This design was run with a modified .lib file in place of the original IHP SG13G2 PDK's. Gate delays, capacitances and power were changed (see the excerpt below), so these are not the results of the original IHP SG13G2. The PDK's .lef, .gds and wire RC files are unchanged.

`config.mk`:
```
export PLATFORM = ihp-sg13g2
export DESIGN_NAME = matrix_xfer_seq
export DESIGN_NICKNAME = d
export VERILOG_FILES = /design/src/rtl/matrix_xfer_seq.sv
export SDC_FILE = /design/constraint.sdc
export NUM_CORES = 1
export LEC_CHECK = 0
export BUFFER_PORTS_ARGS = -buffer_cell sg13g2_buf_2
export CAP_MARGIN = 20
export CELL_PAD_IN_SITES_DETAIL_PLACEMENT = 2
export CELL_PAD_IN_SITES_GLOBAL_PLACEMENT = 2
export CORE_UTILIZATION = 37
export CTS_BUF_LIST = sg13g2_buf_16
export DETAILED_ROUTE_END_ITERATION = 8
export LIB_FILES = /design/modified/sg13g2_stdcell_typ_1p20V_25C.lib
export PLACE_DENSITY_LB_ADDON = 0.1
export SYNTH_ARGS = -nofsm -noshare
export SYNTH_HDL_FRONTEND = slang
export SYNTH_SLANG_ARGS = --single-unit
```
`constraint.sdc`:
```
create_clock -name CLK -period 2.7 [get_ports CLK]
set_clock_uncertainty 0.15 [all_clocks]
set_input_delay 0.135 -clock CLK [delete_from_list [all_inputs] [get_ports CLK]]
set_output_delay 0.135 -clock CLK [all_outputs]
set_load 0.1 [all_outputs]
```
`src/rtl/matrix_xfer_seq.sv`:
```
// Command-driven load/unload sequencer: one we/re strobe per matrix element; load has zero added latency,
// unload reads with 1-cycle latency into a 2-entry credit buffer, so re stalls whenever two elements are held or in flight.
module matrix_xfer_seq #(
  parameter int MAT_IDX_SIZE_MSB = 3,
  parameter int DATA_MSB         = 15
) (
  input  logic                      CLK,
  input  logic                      RST_L,
  input  logic                      cmd_valid,
  output logic                      cmd_ready,
  input  logic                      cmd_op,
  input  logic [MAT_IDX_SIZE_MSB:0] cmd_row_idx_size,
  input  logic [MAT_IDX_SIZE_MSB:0] cmd_col_idx_size,
  output logic [MAT_IDX_SIZE_MSB:0] row_idx_size,
  output logic [MAT_IDX_SIZE_MSB:0] col_idx_size,
  input  logic                      in_valid,
  output logic                      in_ready,
  input  logic [DATA_MSB:0]         in_data,
  output logic                      we,
  output logic [DATA_MSB:0]         wdata,
  output logic                      re,
  input  logic [DATA_MSB:0]         rdata,
  output logic                      out_valid,
  input  logic                      out_ready,
  output logic [DATA_MSB:0]         out_data,
  output logic                      done
);

  localparam int IW = MAT_IDX_SIZE_MSB + 1;
  localparam int RW = 2 * IW + 1;

  typedef enum logic [1:0] {
    S_IDLE,
    S_LOAD,
    S_UNLOAD,
    S_DONE
  } state_t;

  state_t          state;
  logic [RW-1:0]   remaining;
  logic [RW-1:0]   issue_left;
  logic [RW-1:0]   row_cnt;
  logic [RW-1:0]   col_cnt;
  logic [RW-1:0]   cmd_count;
  logic [1:0]      occ;
  logic            inflight;
  logic            wr_ptr;
  logic            rd_ptr;
  logic            push;
  logic            pop;
  logic            last_xfer;
  logic [2:0]      outstanding;
  logic [DATA_MSB:0] skid_mem [2];

  assign row_cnt   = RW'(cmd_row_idx_size) + RW'(1);
  assign col_cnt   = RW'(cmd_col_idx_size) + RW'(1);
  assign cmd_count = row_cnt * col_cnt;

  assign we    = in_ready & in_valid;
  assign wdata = in_data;

  // Read data lands exactly one cycle after re; anything else on rdata is ignored.
  assign push      = inflight;
  assign out_valid = (occ != 2'd0);
  assign out_data  = skid_mem[rd_ptr];
  assign pop       = out_valid & out_ready;

  // Credits: held + in flight after this cycle's pop must leave room for one more.
  assign outstanding = {1'b0, occ} + {2'b00, inflight} - {2'b00, pop};
  assign re          = (state == S_UNLOAD) && (issue_left != '0) && (outstanding < 3'd2);
  assign last_xfer   = (remaining == RW'(1));

  always_ff @(posedge CLK) begin
    if (push) begin
      skid_mem[wr_ptr] <= rdata;
    end
  end

  always_ff @(posedge CLK or negedge RST_L) begin
    if (!RST_L) begin
      state        <= S_IDLE;
      cmd_ready    <= 1'b1;
      in_ready     <= 1'b0;
      done         <= 1'b0;
      row_idx_size <= '0;
      col_idx_size <= '0;
      remaining    <= '0;
      issue_left   <= '0;
      occ          <= 2'd0;
      inflight     <= 1'b0;
      wr_ptr       <= 1'b0;
      rd_ptr       <= 1'b0;
    end else begin
      inflight <= re;
      done     <= 1'b0;
      if (push) begin
        wr_ptr <= ~wr_ptr;
      end
      if (pop) begin
        rd_ptr <= ~rd_ptr;
      end
      occ <= occ + {1'b0, push} - {1'b0, pop};

      case (state)
        S_IDLE: begin
          if (cmd_valid && cmd_ready) begin
            state        <= cmd_op ? S_UNLOAD : S_LOAD;
            cmd_ready    <= 1'b0;
            in_ready     <= ~cmd_op;
            row_idx_size <= cmd_row_idx_size;
            col_idx_size <= cmd_col_idx_size;
            remaining    <= cmd_count;
            issue_left   <= cmd_count;
          end
        end
        S_LOAD: begin
          if (we) begin
            remaining <= remaining - RW'(1);
            if (last_xfer) begin
              state    <= S_DONE;
              in_ready <= 1'b0;
              done     <= 1'b1;
            end
          end
        end
        S_UNLOAD: begin
          if (re) begin
            issue_left <= issue_left - RW'(1);
          end
          // Completion is counted on the output side so the buffer is drained first.
          if (pop) begin
            remaining <= remaining - RW'(1);
            if (last_xfer) begin
              state <= S_DONE;
              done  <= 1'b1;
            end
          end
        end
        default: begin
          state     <= S_IDLE;
          cmd_ready <= 1'b1;
        end
      endcase
    end
  end

endmodule

```
`ihp-sg13g2_excerpts/config.mk`:
```
# From ihp-sg13g2/config.mk (excerpt)
# The design's config.mk overrides what is set with ?=.
export DONT_USE_CELLS += \
sg13g2_lgcp_1 \
sg13g2_sighold \
sg13g2_slgcp_1 \
sg13g2_dfrbp_2
export IO_PLACER_V ?= Metal2
export IO_PLACER_H ?= Metal3
export MIN_ROUTING_LAYER    ?= Metal2
export MAX_ROUTING_LAYER    ?= Metal5
```
`ihp-sg13g2_excerpts/tech.lef`:
```
# From ihp-sg13g2/lef/sg13g2_tech.lef (excerpt)
LAYER Metal1
  TYPE ROUTING ;
  DIRECTION HORIZONTAL ;
  PITCH 0.42 ;
  WIDTH 0.16 ;
END Metal1
LAYER Metal2
  TYPE ROUTING ;
  DIRECTION VERTICAL ;
  PITCH 0.48 ;
  WIDTH 0.20 ;
END Metal2
LAYER Metal3
  TYPE ROUTING ;
  DIRECTION HORIZONTAL ;
  PITCH 0.42 ;
  WIDTH 0.20 ;
END Metal3
LAYER Metal4
  TYPE ROUTING ;
  DIRECTION VERTICAL ;
  PITCH 0.48 ;
  WIDTH 0.20 ;
END Metal4
LAYER Metal5
  TYPE ROUTING ;
  DIRECTION HORIZONTAL ;
  PITCH 0.42 ;
  WIDTH 0.20 ;
END Metal5
# From ihp-sg13g2/lef/sg13g2_stdcell.lef (excerpt)
SITE CoreSite
  CLASS CORE ;
  SIZE 0.48 BY 3.78 ;
END CoreSite
```
`ihp-sg13g2_excerpts/setRC.tcl`:
```
# From ihp-sg13g2/setRC.tcl (excerpt)
# Resistance in kohm and capacitance in pF, per um of wire. Final timing uses extracted values instead.
set_layer_rc -layer Metal2 -resistance 2.53519E-03 -capacitance 1.69121E-04
set_layer_rc -layer Metal3 -resistance 1.54329E-03 -capacitance 1.82832E-04
set_layer_rc -layer Metal4 -resistance 6.31424E-04 -capacitance 1.66454E-04
set_layer_rc -layer Metal5 -resistance 6.84051E-04 -capacitance 8.57431E-05
set_wire_rc -signal -resistance 2.07259E-03 -capacitance 1.73072E-04
set_wire_rc -clock -resistance 2.48603E-03 -capacitance 1.44812E-04
```
`ihp-sg13g2_excerpts/modified/cells.lib`:
```
/* modified .lib: these are not the original PDK's values */
/* Excerpt of the modified library that the flow read. Cells: for some kinds of gate, the type with
   the most total area after synthesis (run 1). It also covers part of the worst setup path after
   layout (run 1). Some of that path's arcs have their delay table, with only the index points near
   the path's slews and loads. Where several tables fit an arc's edges, the slowest sets its delay;
   tables that set no delay on this path are left out. Further tables are examples, with their first
   few index points only. Other cells, attributes and tables are omitted. */
/* /design/modified/sg13g2_stdcell_typ_1p20V_25C.lib (modified) */
library (sg13g2_stdcell_typ_1p20V_25C) {
  delay_model : table_lookup;
  capacitive_load_unit (1,pf);
  leakage_power_unit : "1pW";
  time_unit : "1ns";
  voltage_unit : "1V";
  input_threshold_pct_fall : 50;
  input_threshold_pct_rise : 50;
  nom_voltage : 1.2;
  output_threshold_pct_fall : 50;
  output_threshold_pct_rise : 50;
  slew_lower_threshold_pct_fall : 20;
  slew_lower_threshold_pct_rise : 20;
  slew_upper_threshold_pct_fall : 80;
  slew_upper_threshold_pct_rise : 80;
  power_lut_template (POWER_7x7ds1) {
    variable_1 : input_transition_time;
    variable_2 : total_output_net_capacitance;
  }
  lu_table_template (TIMING_DELAY_7x7ds1) {
    variable_1 : input_net_transition;
    variable_2 : total_output_net_capacitance;
  }
  power_lut_template (passive_POWER_7x1ds1) {
    variable_1 : input_transition_time;
  }
  cell (sg13g2_a21o_1) {
    area : 12.7008;
    pin (X) {
      direction : "output";
      function : "((A1*A2)+B1)";
      max_capacitance : 0.3;
      timing () {
        related_pin : "A2";
        timing_sense : positive_unate;
        timing_type : combinational;
        when : "!B1";
        cell_fall (TIMING_DELAY_7x7ds1) {
          index_1 ("0.0966, 0.174");
          index_2 ("0.001, 0.0234, 0.039");
          values ( \
            "0.133122, 0.198911, 0.235391", \
            "0.155089, 0.222268, 0.259047" \
          );
        }
      }
    }
    pin (A1) {
      direction : "input";
      capacitance : 0.00209254;
    }
    pin (A2) {
      direction : "input";
      capacitance : 0.00216165;
    }
    pin (B1) {
      direction : "input";
      capacitance : 0.00202636;
    }
  }
  cell (sg13g2_a21oi_1) {
    area : 9.072;
    cell_leakage_power : 194.611;
    pin (Y) {
      direction : "output";
      function : "!((A1*A2)+B1)";
      max_capacitance : 0.3;
    }
    pin (A1) {
      direction : "input";
      capacitance : 0.00232072;
    }
    pin (A2) {
      direction : "input";
      capacitance : 0.00234811;
    }
    pin (B1) {
      direction : "input";
      capacitance : 0.00221628;
    }
  }
  cell (sg13g2_a221oi_1) {
    area : 14.5152;
    pin (Y) {
      direction : "output";
      function : "!((A1*A2)+(B1*B2)+C1)";
      max_capacitance : 0.3;
      timing () {
        related_pin : "B2";
        timing_sense : negative_unate;
        timing_type : combinational;
        when : "(A1 * !A2 * B1 * !C1)";
        cell_rise (TIMING_DELAY_7x7ds1) {
          index_1 ("0.0186, 0.0966");
          index_2 ("0.001, 0.0234");
          values ( \
            "0.108409, 0.309969", \
            "0.13763, 0.340966" \
          );
        }
      }
    }
    pin (A1) {
      direction : "input";
      capacitance : 0.00228424;
    }
    pin (A2) {
      direction : "input";
      capacitance : 0.0023119;
    }
    pin (B1) {
      direction : "input";
      capacitance : 0.00225189;
    }
    pin (B2) {
      direction : "input";
      capacitance : 0.00232585;
    }
    pin (C1) {
      direction : "input";
      capacitance : 0.00219904;
    }
  }
  cell (sg13g2_and2_1) {
    area : 9.072;
    cell_leakage_power : 137.61;
    pin (X) {
      direction : "output";
      function : "(A*B)";
      max_capacitance : 0.3;
      timing () {
        related_pin : "B";
        timing_sense : positive_unate;
        timing_type : combinational;
        cell_fall (TIMING_DELAY_7x7ds1) {
          index_1 ("0.0186, 0.0966");
          index_2 ("0.001, 0.0234, 0.039");
          values ( \
            "0.071276, 0.136839, 0.177501", \
            "0.112944, 0.17982, 0.220648" \
          );
        }
      }
    }
    pin (A) {
      direction : "input";
      capacitance : 0.00236458;
    }
    pin (B) {
      direction : "input";
      capacitance : 0.00235859;
    }
  }
  cell (sg13g2_buf_1) {
    area : 7.2576;
    cell_leakage_power : 135.69;
    pin (X) {
      direction : "output";
      function : "A";
      max_capacitance : 0.3;
      timing () {
        related_pin : "A";
        timing_sense : positive_unate;
        timing_type : combinational;
        cell_rise (TIMING_DELAY_7x7ds1) {
          index_1 ("0.0186, 0.0966");
          index_2 ("0.0234, 0.039, 0.0648");
          values ( \
            "0.125693, 0.173191, 0.251593", \
            "0.162659, 0.210234, 0.288512" \
          );
        }
      }
    }
    pin (A) {
      direction : "input";
      capacitance : 0.00237656;
    }
  }
  cell (sg13g2_dfrbpq_1) {
    area : 48.9888;
    cell_leakage_power : 587.093;
    pin (Q) {
      direction : "output";
      function : "IQ";
      max_capacitance : 0.3;
      timing () {
        related_pin : "CLK";
        timing_sense : non_unate;
        timing_type : rising_edge;
        cell_rise (TIMING_DELAY_7x7ds1) {
          index_1 ("0.0186, 0.0966");
          index_2 ("0.001, 0.0234");
          values ( \
            "0.209458, 0.296885", \
            "0.259803, 0.348001" \
          );
        }
      }
    }
    pin (CLK) {
      direction : "input";
      capacitance : 0.00249271;
      internal_power () {
        rise_power (passive_POWER_7x1ds1) {
          index_1 ("0.0186, 0.0966, 0.174");
          values ( \
            "0.00806416, 0.00778216, 0.00780144" \
          );
        }
      }
    }
    pin (D) {
      direction : "input";
      capacitance : 0.00127766;
    }
    pin (RESET_B) {
      direction : "input";
      capacitance : 0.00457799;
    }
    ff (IQ,IQN) {
      clear : "RESET_B'";
      clocked_on : "CLK";
      next_state : "D";
    }
  }
  cell (sg13g2_inv_1) {
    area : 5.4432;
    cell_leakage_power : 88.8345;
    pin (Y) {
      direction : "output";
      function : "!(A)";
      max_capacitance : 0.3;
      timing () {
        related_pin : "A";
        timing_sense : negative_unate;
        timing_type : combinational;
        cell_rise (TIMING_DELAY_7x7ds1) {
          index_1 ("0.0186, 0.0966");
          index_2 ("0.001, 0.0234, 0.039");
          values ( \
            "0.0300245, 0.123949, 0.18708", \
            "0.0581568, 0.185973, 0.251619" \
          );
        }
      }
    }
    pin (A) {
      direction : "input";
      capacitance : 0.00263805;
    }
  }
  cell (sg13g2_mux2_1) {
    area : 18.144;
    cell_leakage_power : 290.68;
    pin (X) {
      direction : "output";
      function : "(!S*A0)+(S*A1)";
      max_capacitance : 0.3;
      timing () {
        related_pin : "A0";
        timing_sense : positive_unate;
        timing_type : combinational;
        cell_fall (TIMING_DELAY_7x7ds1) {
          index_1 ("0.0186, 0.0966");
          index_2 ("0.001, 0.0234");
          values ( \
            "0.142863, 0.252276", \
            "0.189311, 0.300327" \
          );
        }
      }
      internal_power () {
        related_pin : "S";
        rise_power (POWER_7x7ds1) {
          index_1 ("0.0186, 0.0966, 0.174");
          index_2 ("0.001, 0.0234");
          values ( \
            "0.0061722, 0.00643101", \
            "0.00611009, 0.00635578", \
            "0.00608888, 0.00628642" \
          );
        }
      }
    }
    pin (A0) {
      direction : "input";
      capacitance : 0.00280836;
    }
    pin (A1) {
      direction : "input";
      capacitance : 0.00291346;
    }
    pin (S) {
      direction : "input";
      capacitance : 0.00510081;
    }
  }
  cell (sg13g2_nand2_1) {
    area : 7.2576;
    cell_leakage_power : 121.868;
    pin (Y) {
      direction : "output";
      function : "!(A*B)";
      max_capacitance : 0.3;
    }
    pin (A) {
      direction : "input";
      capacitance : 0.00219331;
    }
    pin (B) {
      direction : "input";
      capacitance : 0.00226337;
    }
  }
  cell (sg13g2_nand4_1) {
    area : 10.8864;
    pin (Y) {
      direction : "output";
      function : "!(A*B*C*D)";
      max_capacitance : 0.3;
      timing () {
        related_pin : "A";
        timing_sense : negative_unate;
        timing_type : combinational;
        cell_fall (TIMING_DELAY_7x7ds1) {
          index_1 ("0.174, 0.3294");
          index_2 ("0.001, 0.0234");
          values ( \
            "0.166793, 0.496502", \
            "0.210027, 0.595031" \
          );
        }
      }
    }
    pin (A) {
      direction : "input";
      capacitance : 0.00218198;
    }
    pin (B) {
      direction : "input";
      capacitance : 0.00228786;
    }
    pin (C) {
      direction : "input";
      capacitance : 0.00230209;
    }
    pin (D) {
      direction : "input";
      capacitance : 0.0022795;
    }
  }
  cell (sg13g2_nor2_1) {
    area : 7.2576;
    cell_leakage_power : 77.1189;
    pin (Y) {
      direction : "output";
      function : "!(A+B)";
      max_capacitance : 0.3;
    }
    pin (A) {
      direction : "input";
      capacitance : 0.00325353;
    }
    pin (B) {
      direction : "input";
      capacitance : 0.00312339;
    }
  }
  cell (sg13g2_nor2b_1) {
    area : 9.072;
    pin (Y) {
      direction : "output";
      function : "!(A+!B_N)";
      max_capacitance : 0.3;
      timing () {
        related_pin : "B_N";
        timing_sense : positive_unate;
        timing_type : combinational;
        cell_rise (TIMING_DELAY_7x7ds1) {
          index_1 ("0.174, 0.3294, 0.6408");
          index_2 ("0.001, 0.0234");
          values ( \
            "0.213342, 0.43466", \
            "0.264869, 0.487524", \
            "0.335459, 0.563356" \
          );
        }
      }
    }
    pin (A) {
      direction : "input";
      capacitance : 0.00312812;
    }
    pin (B_N) {
      direction : "input";
      capacitance : 0.00242455;
    }
  }
  cell (sg13g2_o21ai_1) {
    area : 9.072;
    cell_leakage_power : 113.976;
    pin (Y) {
      direction : "output";
      function : "!((A1+A2)*B1)";
      max_capacitance : 0.3;
      timing () {
        related_pin : "A1";
        timing_sense : negative_unate;
        timing_type : combinational;
        cell_rise (TIMING_DELAY_7x7ds1) {
          index_1 ("0.0186, 0.0966, 0.174");
          index_2 ("0.001, 0.0234, 0.039");
          values ( \
            "0.0929097, 0.310842, 0.460068", \
            "0.132534, 0.355884, 0.505504", \
            "0.158299, 0.394433, 0.544601" \
          );
        }
      }
      internal_power () {
        related_pin : "B1";
        rise_power (POWER_7x7ds1) {
          index_1 ("0.0186, 0.0966, 0.174");
          index_2 ("0.001, 0.0234");
          values ( \
            "0.00170888, 0.00222709", \
            "0.00155412, 0.00198893", \
            "0.00170374, 0.00184296" \
          );
        }
      }
    }
    pin (A1) {
      direction : "input";
      capacitance : 0.00313554;
    }
    pin (A2) {
      direction : "input";
      capacitance : 0.00310676;
    }
    pin (B1) {
      direction : "input";
      capacitance : 0.00298496;
    }
  }
  cell (sg13g2_or2_1) {
    area : 9.072;
    cell_leakage_power : 112.597;
    pin (X) {
      direction : "output";
      function : "(A+B)";
      max_capacitance : 0.3;
      timing () {
        related_pin : "A";
        timing_sense : positive_unate;
        timing_type : combinational;
        cell_rise (TIMING_DELAY_7x7ds1) {
          index_1 ("0.0186, 0.0966");
          index_2 ("0.001, 0.0234, 0.039");
          values ( \
            "0.059185, 0.128458, 0.174063", \
            "0.0982069, 0.168029, 0.21369" \
          );
        }
      }
    }
    pin (A) {
      direction : "input";
      capacitance : 0.00190094;
    }
    pin (B) {
      direction : "input";
      capacitance : 0.00176878;
    }
  }
  cell (sg13g2_tiehi) {
    area : 7.2576;
    cell_leakage_power : 70.26;
    pin (L_HI) {
      direction : "output";
      function : "1";
    }
  }
  cell (sg13g2_xnor2_1) {
    area : 14.5152;
    cell_leakage_power : 342.79;
    pin (Y) {
      direction : "output";
      function : "!(A^B)";
      max_capacitance : 0.3;
      timing () {
        related_pin : "A";
        timing_sense : non_unate;
        timing_type : combinational;
        cell_rise (TIMING_DELAY_7x7ds1) {
          index_1 ("0.0186, 0.0966, 0.174");
          index_2 ("0.001, 0.0234, 0.039");
          values ( \
            "0.056028, 0.192007, 0.284637", \
            "0.0843959, 0.22514, 0.318145", \
            "0.102019, 0.253758, 0.347566" \
          );
        }
      }
    }
    pin (A) {
      direction : "input";
      capacitance : 0.0059591;
    }
    pin (B) {
      direction : "input";
      capacitance : 0.00539361;
    }
  }
}
```
The following results are with the modified .lib, not the original.
# Use of the excerpt's cells after synthesis (run 1)
[synth_cell_usage] cell_type="dfrbpq_1" count=68 area_um2=3331.2
[synth_cell_usage] cell_type="mux2_1" count=57 area_um2=1034.2
[synth_cell_usage] cell_type="o21ai_1" count=56 area_um2=508.0
[synth_cell_usage] cell_type="a21oi_1" count=36 area_um2=326.6
[synth_cell_usage] cell_type="buf_1" count=45 area_um2=326.6
[synth_cell_usage] cell_type="xnor2_1" count=22 area_um2=319.3
[synth_cell_usage] cell_type="nand2_1" count=42 area_um2=304.8
[synth_cell_usage] cell_type="nor2_1" count=37 area_um2=268.5
[synth_cell_usage] cell_type="a221oi_1" count=11 area_um2=159.7
[synth_cell_usage] cell_type="a21o_1" count=10 area_um2=127.0
[synth_cell_usage] cell_type="and2_1" count=14 area_um2=127.0
[synth_cell_usage] cell_type="nor2b_1" count=14 area_um2=127.0
[synth_cell_usage] cell_type="inv_1" count=16 area_um2=87.1
[synth_cell_usage] cell_type="or2_1" count=7 area_um2=63.5
[synth_cell_usage] cell_type="nand4_1" count=5 area_um2=54.4
[synth_cell_usage] cell_type="tiehi" count=1 area_um2=7.3
[synth_cell_usage] cell_type="types not in the excerpt (22)" count=111 area_um2=1267.8
[synth_cell_usage] cell_type="total" count=552 area_um2=8440.1

# Cell delays on the worst setup path of the routed design (run 1)
# With extracted wires. A load is pins plus wire; the timer also models wire resistance, so a delay can differ from the table's value at that load.
[layout_path_start] kind="in2reg" port_arrival_ns=0.1350
[layout_path_arcs] cell_type="buf_2" pins="A to X" edge_in_out="rise to rise" input_wire_delay_ns=0.0001 input_transition_ns=0.0002 fanout=3 load_pF=0.0109 arc_delay_ns=0.0679 out_arrival_ns=0.2030
[layout_path_arcs] cell_type="buf_1" pins="A to X" edge_in_out="rise to rise" input_wire_delay_ns=0.0001 input_transition_ns=0.0352 fanout=8 load_pF=0.0409 arc_delay_ns=0.1867 out_arrival_ns=0.3898
[layout_path_arcs] cell_type="nor2b_1" pins="B_N to Y" edge_in_out="rise to rise" input_wire_delay_ns=0.0001 input_transition_ns=0.1871 fanout=1 load_pF=0.0092 arc_delay_ns=0.2984 out_arrival_ns=0.6883
[layout_path_arcs] cell_type="a22oi_1" pins="B1 to Y" edge_in_out="rise to fall" input_wire_delay_ns=0.0001 input_transition_ns=0.1675 fanout=3 load_pF=0.0130 arc_delay_ns=0.1444 out_arrival_ns=0.8328
[layout_path_arcs] cell_type="a21o_1" pins="A2 to X" edge_in_out="fall to fall" input_wire_delay_ns=0.0002 input_transition_ns=0.1114 fanout=1 load_pF=0.0036 arc_delay_ns=0.1450 out_arrival_ns=0.9780
[layout_path_arcs] cell_type="a221oi_1" pins="B2 to Y" edge_in_out="fall to rise" input_wire_delay_ns=0.0000 input_transition_ns=0.0298 fanout=2 load_pF=0.0157 arc_delay_ns=0.2450 out_arrival_ns=1.2231
[layout_path_arcs] cell_type="nand4_1" pins="A to Y" edge_in_out="rise to fall" input_wire_delay_ns=0.0004 input_transition_ns=0.2562 fanout=2 load_pF=0.0092 arc_delay_ns=0.3216 out_arrival_ns=1.5450
[layout_path_arcs] cell_type="nor2b_2" pins="B_N to Y" edge_in_out="fall to fall" input_wire_delay_ns=0.0001 input_transition_ns=0.2774 fanout=2 load_pF=0.0076 arc_delay_ns=0.2760 out_arrival_ns=1.8211
[layout_path_arcs] cell_type="and2_1" pins="B to X" edge_in_out="fall to fall" input_wire_delay_ns=0.0001 input_transition_ns=0.0789 fanout=2 load_pF=0.0070 arc_delay_ns=0.1211 out_arrival_ns=1.9423
[layout_path_arcs] cell_type="mux2_1" pins="A0 to X" edge_in_out="fall to fall" input_wire_delay_ns=0.0001 input_transition_ns=0.0383 fanout=1 load_pF=0.0158 arc_delay_ns=0.2272 out_arrival_ns=2.1696
[layout_path_arcs] cell_type="nor3_1" pins="A to Y" edge_in_out="fall to rise" input_wire_delay_ns=0.0004 input_transition_ns=0.1074 fanout=1 load_pF=0.0043 arc_delay_ns=0.2249 out_arrival_ns=2.3948
[layout_path_end] arrival_ns=2.3949 required_ns=2.5702 slack_ns=0.1753

The following results are with the modified .lib, not the original.
==> results of run 1 <==
==> cell type report <==
cell class                      instances  share of cell area (%)
Clock inverter                         12                  0.6315
Multi-Input combinational cell        404                   43.20
Sequential cell                        68                   32.20
Clock buffer                           17                   7.455
Tie cell                               32                   2.245
Timing Repair Buffer                  158                   13.17
Inverter                               19                   1.088
==> worst max path at each step <==
stage / end
5_1_grt: issue_left[4]
4_1_cts: issue_left[6]
3_3_place_gp: issue_left[6]
6_report: issue_left[4]
3_5_place_dp: issue_left[4]
2_1_floorplan: remaining[0]
==> kinds of logic after synthesis <==
logic type,Yosys count
flops,68
simple gates,191
buf+inv,79
xor+xnor,29
other cells,1
compound gates,127
mux,57
==> power breakdown <==
part,switching (W),internal (W)
Sequential,0.000208,0.00143
Combinational,0.00134,0.000428
Clock,0.000366,0.000600
Total,0.00192,0.00245
==> sequential cells by signal, indices dropped and copies added (netlist names), 2 cells and up <==
register / flops
state: 2
skid_mem: 32
row_idx_size: 4
occ: 2
remaining: 9
issue_left: 9
col_idx_size: 4
==> timing repair <==
action / CTS / global route
hold buffers: 8 / 2
gates resized for setup: 0 / 2
endpoints found under the setup margin: 0 / 2
hold endpoints to repair: 12 / 3
setup buffers: 0 / 6
==> cells in the final DEF (no fill, tap or decap), types with 10 or more instances in the layout <==
cell / instances
buf_1: 79
buf_2: 69
dfrbpq_1: 68
mux2_1: 57
o21ai_1: 56
nand2_1: 42
nor2_1: 37
a21oi_1: 35
tiehi: 32
inv_1: 28
xnor2_1: 22
nand3_1: 17
buf_16: 17
nor3_1: 16
and2_1: 14
nor2b_1: 13
a22oi_1: 13
a221oi_1: 11
nand2b_1: 10
a21o_1: 10
dlygate4sd3_1: 10
==> stage by stage <==
step | cells | power (W) | worst slack, ns | area (um^2)
CTS | 702 | 0.004414 | 0.1839 | 10260
detailed placement | 665 | 0.003410 | -0.05013 | 9290
global route | 710 | 0.004614 | -0.04419 | 10340
global placement | 665 | 0.003351 | 0.02895 | 9290
floorplan | 583 | 0.003020 | 0.1582 | 8671
finish | 710 | 0.004374 | 0.1753 | 10340
==> critical path: stages <==
cell and delay [ns]:
buf_2 0.07, buf_1 0.19, nor2b_1 0.30, a22oi_1 0.14, a21o_1 0.14, a221oi_1 0.25
nand4_1 0.32, nor2b_2 0.28, and2_1 0.12, mux2_1 0.23, nor3_1 0.22
==> per-layer routing <==
layer | vias to the layer above | GRT usage (%) | part of all wire, %
Metal2 | 2063 | 22.55 | 56
Metal1 | 2235 | - | -
Metal3 | 74 | 12.46 | 41
Metal4 | 2 | 0.05165 | 2.8
Metal5 | - | 0 | 0.023
==> summary.txt, run 1 <==
Global routing
  • Total track usage: 8.499%
  • Initial antenna violation count: 0
  • Pin count of the biggest net entering global routing: 17
  • First-pass GRT wire length: 33,340 um
  • Vias in the first global route: 4,693
  • Overflow after GRT: 0

Synthesis
  • Mapped cell area: 8441 um^2
  • Largest cells by area after synthesis: dfrbpq_1, mux2_1, o21ai_1, a21oi_1, buf_1
  • Synth cell count leaders: dfrbpq_1, mux2_1, o21ai_1, buf_1, nand2_1
  • Simple-gate share of the synthesized area: 20.47%
  • Mux share of post-synthesis cell area: 12.25%
  • Synth unique cells: 38
  • Synth top area share: 39.47%
  • Synthesized flop and latch total: 68
  • Mapped Avg Cell Area: 15.29 um^2
  • Count leader, synth: dfrbpq_1
  • Mapped Cells: 552
  • Sequential area share after synthesis: 39.47%
  • Synth Warn #: 1
  • Largest family of logic cells by synthesized area: simple AND/OR/NAND/NOR gates
  • Main synth FF type: dfrbpq_1
  • Compound-cell area share of the yosys netlist: 15.13%
  • Xor and xnor fraction of the mapped netlist area: 4.987%
  • Yosys top cell by area: dfrbpq_1

Placed design
  • DPL Wire Length: 17,180 um
  • I/O Buffers: 59
  • Gpl congestion: 0.4856

Route
  • Per-cell routed wire length: 30.38 um
  • Antenna viol nets, final: 0
  • Metal3 wire len: 8847 um
  • Wire length on Metal2: 12,120 um
  • Iteration-0 DRC Markers: 278
  • Routed WL: 21,570 um
  • Via count: 4,374
  • Metal4 Wirelength: 597 um
  • Vias/cell: 6.161
  • Drt pass-1 iters: 4
  • DRC errors left: 0

Cells and area
  • Fillers: 1,462
  • Util after Layout: 46.55%
  • Area growth syn-to-layout: 22.55%
  • Sequential cell area: 3331 um^2
  • Layout cell share with drive strength beyond 1: 14.37%
  • Fin nets: 746
  • ANT cells: 0
  • Multi-input logic area: 4469 um^2

Run status
  • Status: complete, but fails checks
  • Failing checks: max-fanout violations

Clock tree
  • Clk root buf: buf_16
  • TritonCTS clock tree: built
  • Clock sinks: 68
  • Num CTS Buffers: 17
  • Clock Tree Buf Depth: 2
  • Clock Latency Late Sink: 0.24 ns
  • Reg clk slew, reported paths: 0.03 ns
  • H-tree levels: 4

Critical path
  • Worst setup EP type: flip-flop
  • Startpoint Class: primary input
  • CP Launch Point: cmd_col_idx_size[3]
  • Critical Path Fanout Max: 8
  • Worst EP required: 2.57 ns
  • Worst R2R End: issue_left[0]
  • R2r setup slk: 0.19 ns
  • Worst r2r path cells: 8
  • Critical Path AT: 2.39 ns
  • WS Path Type: in -> reg
  • Reg2reg start: issue_left[0]

Floorplan
  • Tapcells: 0
  • Site Rows: 39
  • Full die area: 34,610 um^2
  • Die width: 186.0 um
  • Initial core utilization: 37.99%
  • Core footprint: 22,220 um^2
  • Die height: 186.0 um
  • I/O pin cnt: 92

Power
  • Power Dens Cells: 422.9 nW/um^2
  • Worst VDD drop: 7.112 mV
  • LEAKAGE: 960.4 nW

Min path
  • Worst hold stages: 2
  • Hold Path Sink: skid_mem[0][8]
  • Hold Startpoint: rdata[8]
  • Worst Hold Class: in -> reg

Timing
  • Worst slew margin: 84.24%
  • Hold Vio Cnt, Final: 0
  • WHS: 0.02134 ns
  • Max-fanout violation count: 1
  • Crit path time final: 2.525 ns
  • Final worst-path cycle share: 93.51%
  • Pins Over Slew Limit: 0
  • TNS Setup: 0 ns
  • Fmax: 0.3961 GHz
  • Final Setup Violations: 0
  • Least-Margin Pin Slew: 0.3951 ns

Job
  • Max-cap violations: 0
No activity file was read; power rests on OpenSTA's default activity.
==> inputs of run 2 (changes only) <==
--- a/config.mk
+++ b/config.mk
@@ -9,6 +9,7 @@
 export CAP_MARGIN = 20
 export CELL_PAD_IN_SITES_DETAIL_PLACEMENT = 2
 export CELL_PAD_IN_SITES_GLOBAL_PLACEMENT = 2
+export CORE_MARGIN = 20
 export CORE_UTILIZATION = 37
 export CTS_BUF_LIST = sg13g2_buf_16
 export DETAILED_ROUTE_END_ITERATION = 8
The following results are with the modified .lib, not the original.
==> summary.txt, run 2 (synthesized netlist as in run 1, its figures left out) <==
Run status
  • Status: complete, but fails checks (unchanged)
  • Failing checks: max-fanout violations (unchanged)

Cells and area
  • Commonest non-fill, non-tap cell in the layout: buf_1 (unchanged)
  • ANT cells: 0 (unchanged)
  • Area growth syn-to-layout: 21.45% (was 22.55%)
  • Most frequent cells in the layout: buf_1, dfrbpq_1, buf_2 (was buf_1, buf_2, dfrbpq_1)
  • Sequential cell area: 3331 um^2 (unchanged)
  • Largest regs: skid_mem: 32 flops, issue_left: 9 flops, remaining: 9 flops (unchanged)
  • Layout cell share with drive strength beyond 1: 14.78% (was 14.37%)
  • Largest Register: skid_mem (unchanged)
  • Fillers: 1,461 (was 1,462)
  • Post-route cell area: 10,250 um^2 (was 10,340 um^2)
  • Multi-input logic area: 4496 um^2 (was 4469 um^2)
  • Fin nets: 733 (was 746)
  • Max reg flops: 32 (unchanged)

Route
  • Iteration-0 DRC Markers: 155 (was 278)
  • Per-cell routed wire length: 30.96 um (was 30.38 um)
  • Routed WL: 21,580 um (was 21,570 um)
  • Antenna viol nets, final: 0 (unchanged)
  • DRC errors left: 0 (unchanged)
  • Drt pass-1 iters: 4 (unchanged)
  • Vias/cell: 6.245 (was 6.161)
  • Via count: 4,353 (was 4,374)

Global routing
  • First-pass GRT wire length: 33,690 um (was 33,340 um)
  • Initial antenna violation count: 0 (unchanged)
  • Total track usage: 8.067% (was 8.499%)
  • Vias in the first global route: 4,828 (was 4,693)
  • Pin count of the biggest net entering global routing: 17 (unchanged)
  • Overflow after GRT: 0 (unchanged)

Job
  • Max-cap violations: 0 (unchanged)

Floorplan
  • Die width: 191.0 um (was 186.0 um)
  • Initial core utilization: 37.99% (unchanged)
  • Full die area: 36,490 um^2 (was 34,610 um^2)
  • I/O pin cnt: 92 (unchanged)
  • Site Rows: 39 (unchanged)
  • Core footprint: 22,220 um^2 (unchanged)
  • Tapcells: 0 (unchanged)
  • Die height: 191.0 um (was 186.0 um)

Clock tree
  • Num CTS Buffers: 17 (unchanged)
  • H-tree levels: 4 (unchanged)
  • Clock sinks: 68 (unchanged)
  • Clock Tree Buf Depth: 2 (unchanged)
  • Reg clk slew, reported paths: 0.03 ns (about the same)
  • Clk root buf: buf_16 (unchanged)
  • TritonCTS clock tree: built (unchanged)
  • Clock Latency Late Sink: 0.24 ns (about the same)

Timing
  • RSZ-0062 raised after global routing: no
  • Hold Vio Cnt, Final: 0 (unchanged)
  • Final Setup Violations: 0 (unchanged)
  • Worst slew margin: 72.13% (was 84.24%)
  • Fmax: 0.4020 GHz (was 0.3961 GHz)
  • Least-Margin Pin Slew: 0.6988 ns (was 0.3951 ns)
  • Max-fanout violation count: 1 (unchanged)
  • WHS: 0.01910 ns (was 0.02134 ns)
  • Crit path time final: 2.488 ns (was 2.525 ns)
  • Final worst-path cycle share: 92.13% (was 93.51%)
  • Pins Over Slew Limit: 0 (unchanged)

Critical path
  • WS Path Type: in -> reg (unchanged)
  • Startpoint Class: primary input (unchanged)
  • Critical Path Fanout Max: 8 (unchanged)
  • CP Launch Point: cmd_row_idx_size[0] (was cmd_col_idx_size[3])
  • Reg2reg start: issue_left[0] (unchanged)
  • Critical Path AT: 2.37 ns (was 2.39 ns)
  • Worst setup EP type: flip-flop (unchanged)
  • Worst EP required: 2.58 ns (was 2.57 ns)

Placed design
  • Post-Place Cell Area: 9239 um^2 (was 9290 um^2)
  • Gpl congestion: 0.5077 (was 0.4856)
  • DPL Wire Length: 17,270 um (was 17,180 um)
  • I/O Buffers: 59 (unchanged)

Power
  • Clock power share: 22.2% (was 22.1%)
  • Sw power: 0.001932 W (was 0.001919 W)
  • LEAKAGE: 962.7 nW (was 960.4 nW)
  • Share of total power in sequential cells: 37.0% (was 37.4%)
  • Power Dens Cells: 427.3 nW/um^2 (was 422.9 nW/um^2)
  • Combinational power share: 40.8% (was 40.5%)
  • Worst VDD drop: 5.749 mV (was 7.112 mV)
  • Net Sw Frac: 44.11% (was 43.88%)
  • Internal Pwr Total: 0.002447 W (was 0.002454 W)

Min path
  • Hold Startpoint: rdata[9] (was rdata[8])
  • Worst Hold Class: in -> reg (unchanged)
==> run 2: cell count changes in the layout (fill, tap and decap cells not counted), moves of 2 or more <==
| cell | previous run | this run |
|---|---|---|
| buf_1 | 79 | 72 |
| buf_2 | 69 | 64 |
| buf_4 | 0 | 2 |
| dlygate4sd3_1 | 10 | 7 |
==> run 2: final timing paths <==
path | end | slack (ns) | cells past startpoint
max | issue_left[6] | 0.21 | 12
min | skid_mem[0][9] | 0.02 | 2
max reg2reg | issue_left[6] | 0.22 | 7
min reg2reg | wr_ptr | 0.23 | 1
max in group asynchronous | issue_left[4] | 1.37 | 4
min in group asynchronous | done | 0.36 | 2
==> run 2: metal layers <==
metal   global-route usage, %  routed length [um]  vias to the layer above
Metal3                  11.98                9004                       86
Metal4                 0.1854                 473                        0
Metal5                      0                   0                        -
Metal1                      -                   -                     2216
Metal2                  21.21               12100                     2051
==> run 2: cell type report <==
cell class / count / area share, %
sequential: 68 / 32.50
clock buffer: 17 / 7.522
tie: 32 / 2.265
multi-input combinational: 404 / 43.86
timing repair buffer: 145 / 12.16
inverter: 19 / 1.062
clock inverter: 12 / 0.6372
==> run 2: repair_timing <==
item | in CTS | in global routing
hold endpoints to repair | 6 | 1
hold buffers | 6 | 1
endpoints found under the setup margin | 0 | 7
setup buffers | 0 | 4
resized for setup | 0 | 5
==> run 2: power groups by stage <==
| stage | registers (W) | clock network (W) | logic, W |
|---|---|---|---|
| final | 0.00162 | 0.000971 | 0.00179 |
| after global routing | 0.00166 | 0.00103 | 0.00192 |
| after CTS | 0.00162 | 0.000989 | 0.00180 |
| after detailed placement | 0.00163 | 0 | 0.00178 |
| after global placement | 0.00161 | 0 | 0.00174 |
| after floorplan | 0.00175 | 0 | 0.00127 |
==> run 2: per-stage QoR <==
step | instances | setup WS [ns] | setup TNS, ns | utilization, % | power, W
after floorplan | 583 | 0.1582 | 0 | - | 0.003020
after global placement | 657 | -0.06132 | -0.1078 | 41.58 | 0.003347
after detailed placement | 657 | -0.05078 | -0.1352 | 41.58 | 0.003411
after CTS | 692 | 0.1932 | 0 | 45.79 | 0.004413
after global routing | 697 | 0.02157 | 0 | 46.14 | 0.004611
final | 697 | 0.2125 | 0 | 46.14 | 0.004380
==> run 2: worst max-delay path: stages <==
cell	delay, ns
buf_2	0.11
and2_1	0.20
buf_1	0.23
nand2_1	0.25
nor3_2	0.19
nor3_1	0.15
and3_1	0.17
buf_1	0.14
and3_1	0.13
mux2_1	0.18
nor4_2	0.26
nand4_1	0.22
==> inputs of run 3 (changes only) <==
--- a/config.mk
+++ b/config.mk
@@ -5,12 +5,13 @@
 export SDC_FILE = /design/constraint.sdc
 export NUM_CORES = 1
 export LEC_CHECK = 0
-export BUFFER_PORTS_ARGS = -buffer_cell sg13g2_buf_2
+export ABC_AREA = 1
+export BUFFER_PORTS_ARGS = -buffer_cell sg13g2_buf_4
 export CAP_MARGIN = 20
 export CELL_PAD_IN_SITES_DETAIL_PLACEMENT = 2
 export CELL_PAD_IN_SITES_GLOBAL_PLACEMENT = 2
 export CORE_MARGIN = 20
-export CORE_UTILIZATION = 37
+export CORE_UTILIZATION = 38
 export CTS_BUF_LIST = sg13g2_buf_16
 export DETAILED_ROUTE_END_ITERATION = 8
 export LIB_FILES = /design/modified/sg13g2_stdcell_typ_1p20V_25C.lib
==> constraint.sdc (replaced) <==
create_clock -name CLK -period 3.1 [get_ports CLK]
set_clock_uncertainty 0.15 [all_clocks]
set_input_delay 0.155 -clock CLK [delete_from_list [all_inputs] [get_ports CLK]]
set_output_delay 0.155 -clock CLK [all_outputs]
set_load 0.1 [all_outputs]
The following results are with the modified .lib, not the original.
==> summary.txt, run 3 <==
Route
  • Routed WL: 16,350 um (was 21,580 um)
  • Iteration-0 DRC Markers: 113 (was 155)
  • Via count: 3,423 (was 4,353)
  • Metal4 Wirelength: 172 um (was 473 um)
  • Metal3 wire len: 6517 um (was 9004 um)
  • Vias/cell: 5.548 (was 6.245)
  • DRC errors left: 0 (unchanged)
  • Wire length on Metal2: 9664 um (was 12,100 um)
  • Top Layer Used: Metal4 (unchanged)
  • Drt pass-1 iters: 4 (unchanged)
  • Antenna viol nets, final: 0 (unchanged)
  • Per-cell routed wire length: 26.51 um (was 30.96 um)

Clock tree
  • Num CTS Buffers: 17 (unchanged)
  • H-tree levels: 4 (unchanged)
  • Clock Latency Late Sink: 0.24 ns (about the same)
  • Clk root buf: buf_16 (unchanged)
  • Clock sinks: 68 (unchanged)
  • Reg clk slew, reported paths: 0.03 ns (about the same)
  • TritonCTS clock tree: built (unchanged)
  • Clock Tree Buf Depth: 2 (unchanged)

Synthesis
  • Synth Warn #: 1 (unchanged)
  • Mapped Cells: 487 (was 552)
  • Sequential area share after synthesis: 46.37% (was 39.47%)
  • Synth unique cells: 32 (was 38)
  • Synth top area share: 46.37% (was 39.47%)
  • Count leader, synth: a21oi_1 (was dfrbpq_1)
  • Synth cell count leaders: a21oi_1, dfrbpq_1, nor2_1, inv_1, nand2_1 (was dfrbpq_1, mux2_1, o21ai_1, buf_1, nand2_1)
  • Main synth FF type: dfrbpq_1 (unchanged)
  • Synthesized flop and latch total: 68 (unchanged)
  • Mapped cell area: 7185 um^2 (was 8441 um^2)
  • Mapped Avg Cell Area: 14.75 um^2 (was 15.29 um^2)
  • Largest cells by area after synthesis: dfrbpq_1, a21oi_1, nor2_1, mux2_1, xnor2_1 (was dfrbpq_1, mux2_1, o21ai_1, a21oi_1, buf_1)
  • Yosys top cell by area: dfrbpq_1 (unchanged)

Timing
  • Max-fanout violation count: 1 (unchanged)
  • Worst slew margin: 81.87% (was 72.13%)
  • RSZ-0062 raised after global routing: no (unchanged)
  • Pins Over Slew Limit: 0 (unchanged)
  • Crit path time final: 2.864 ns
  • Least-Margin Pin Slew: 0.4546 ns (was 0.6988 ns)
  • Fmax: 0.3491 GHz
  • Hold Vio Cnt, Final: 0 (unchanged)
  • Final worst-path cycle share: 92.39%
  • Final Setup Violations: 0 (unchanged)

Cells and area
  • Most frequent cells in the layout: a21oi_1, inv_1, dfrbpq_1 (was buf_1, dfrbpq_1, buf_2)
  • Cell Count, Final, Fillers Out: 617 (was 697)
  • ANT cells: 0 (unchanged)
  • Fin nets: 653 (was 733)
  • Post-route cell area: 9293 um^2 (was 10,250 um^2)
  • Fillers: 1,151 (was 1,461)
  • Layout cell share with drive strength beyond 1: 16.69% (was 14.78%)
  • Sequential cell area: 3333 um^2 (was 3331 um^2)
  • Area growth syn-to-layout: 29.34% (was 21.45%)
  • Commonest non-fill, non-tap cell in the layout: a21oi_1 (was buf_1)
  • Largest regs: skid_mem: 32 flops, issue_left: 9 flops, remaining: 9 flops (unchanged)
  • Max reg flops: 32 (unchanged)
  • Largest Register: skid_mem (unchanged)
  • Multi-input logic area: 3170 um^2 (was 4496 um^2)

Placed design
  • Placed insts: 572 (was 657)
  • I/O Buffers: 59 (unchanged)
  • Gpl congestion: 0.4541 (was 0.5077)
  • Post-Place Cell Area: 8212 um^2 (was 9239 um^2)
  • DPL Wire Length: 12,500 um (was 17,270 um)

Floorplan
  • Initial core utilization: 39.56% (was 37.99%)
  • Die width: 177.5 um (was 191.0 um)
  • Site Rows: 35 (was 39)
  • Core footprint: 18,160 um^2 (was 22,220 um^2)
  • Tapcells: 0 (unchanged)
  • Die height: 177.5 um (was 191.0 um)
  • Full die area: 31,510 um^2 (was 36,490 um^2)
  • I/O pin cnt: 92 (unchanged)

Run status
  • Status: complete, but fails checks (unchanged)
  • Failing checks: max-fanout violations (unchanged)

Critical path
  • Worst r2r path cells: 19 (was 7)
  • Worst setup EP type: flip-flop (unchanged)
  • Critical Path AT: 2.79 ns (was 2.37 ns)
  • WS Path Type: reg -> reg (was in -> reg)
  • Critical Path Fanout Max: 8 (unchanged)
  • Worst R2R End: issue_left[5] (was issue_left[6])
  • R2r setup slk: 0.24 ns (was 0.22 ns)
  • Startpoint Class: flip-flop (was primary input)
  • Worst EP required: 3.03 ns (was 2.58 ns)
  • Reg2reg start: issue_left[0] (unchanged)

Global routing
  • Pin count of the biggest net entering global routing: 17 (unchanged)
  • Initial antenna violation count: 0 (unchanged)
  • First-pass GRT wire length: 26,150 um (was 33,690 um)
  • Total track usage: 7.281% (was 8.067%)
  • Overflow after GRT: 0 (unchanged)
  • Vias in the first global route: 3,843 (was 4,828)

Power
  • Net Sw Frac: 46.07% (was 44.11%)
  • Worst VDD drop: 4.862 mV (was 5.749 mV)
  • Sw power: 0.001985 W (was 0.001932 W)
  • Clock power share: 19.8% (was 22.2%)
  • Internal Pwr Total: 0.002323 W (was 0.002447 W)
  • Power Dens Cells: 463.6 nW/um^2 (was 427.3 nW/um^2)
  • Combinational power share: 46.7% (was 40.8%)
  • Share of total power in sequential cells: 33.5% (was 37.0%)
  • LEAKAGE: 741.7 nW (was 962.7 nW)

Min path
  • Hold Startpoint: rdata[5] (was rdata[9])
  • Worst hold stages: 3 (was 2)
  • Worst Hold Class: in -> reg (unchanged)
  • Hold Path Sink: skid_mem[0][5] (was skid_mem[0][9])

Job
  • Max-cap violations: 0 (unchanged)
-- run 3: worst max path at each step --
stage,slack [ns],cells past startpoint,end,from
after global placement,0.32,18,issue_left[6],issue_left[0]
after CTS,0.10,18,issue_left[6],issue_left[0]
after global routing,0.009,19,issue_left[3],issue_left[0]
final,0.24,19,issue_left[5],issue_left[0]
after detailed placement,0.20,18,issue_left[7],issue_left[0]
after floorplan,-0.43,12,issue_left[1],occ[0]
-- run 3: metal layers --
metal / vias to the layer above / GRT usage (%)
Metal5: - / 0
Metal2: 1569 / 19.84
Metal3: 26 / 10.23
Metal1: 1828 / -
Metal4: 0 / 0.2317
-- run 3: power by group through the flow --
stage	combinational, W	clock (W)	sequential (W)
final	0.00201	0.000854	0.00144
after global routing	0.00220	0.000899	0.00148
after global placement	0.00194	0	0.00143
after floorplan	0.00137	0	0.00159
after detailed placement	0.00200	0	0.00145
after CTS	0.00203	0.000866	0.00145
-- run 3: area by class of cell --
cell class,instances,area share [%]
timing repair buffer,102,13.96
multi-input combinational,314,34.11
clock inverter,12,0.7029
inverter,72,4.569
clock buffer,17,8.298
tie,32,2.499
sequential,68,35.86
-- run 3: critical path, stage by stage, from the launching register on --
cell	delay (ns)
dfrbpq_1	0.26
nor2_2	0.20
nand2_2	0.17
nor2_2	0.17
inv_2	0.08
nor2_2	0.16
inv_2	0.09
nor2_2	0.15
inv_2	0.07
nor2_2	0.13
inv_2	0.07
nor2_2	0.13
a21oi_2	0.10
inv_4	0.05
nor3_2	0.09
nor2_2	0.22
inv_4	0.13
o21ai_1	0.10
a21oi_1	0.06
a21o_1	0.12
-- run 3: cells by family (layout without fill, tap and decap cells) --
kind of cell | count (synthesis) | after routing | synth area share (%)
buffers and inverters | 104 | 203 | 9.521
other | 1 | 32 | 0.1010
and+or+nand+nor | 142 | 142 | 15.91
DFF | 68 | 68 | 46.37
AOI/OAI and AO/OA | 111 | 111 | 14.77
muxes | 20 | 20 | 5.051
xor gates and xnor gates | 41 | 41 | 8.283
-- run 3: through the flow --
stage	worst slack [ns]	power (W)	setup TNS (ns)	util, %	hold slack, ns
global placement	0.3218	0.003373	0	45.21	0.1604
floorplan	-0.4326	0.002955	-3.157	-	0.1350
CTS	0.1041	0.004344	0	51.08	0.005232
global route	0.008850	0.004581	0	51.17	0.02511
finish	0.2359	0.004308	0	51.17	0.01767
detailed placement	0.1951	0.003447	0	45.21	0.1604
-- run 3: timing repair --
action | 4_1_cts | 5_1_grt
setup endpoints to repair | 0 | 5
resized for setup | 0 | 1
endpoints found under the hold margin | 22 | 0
hold buffers | 14 | 0
setup buffers | 0 | 2
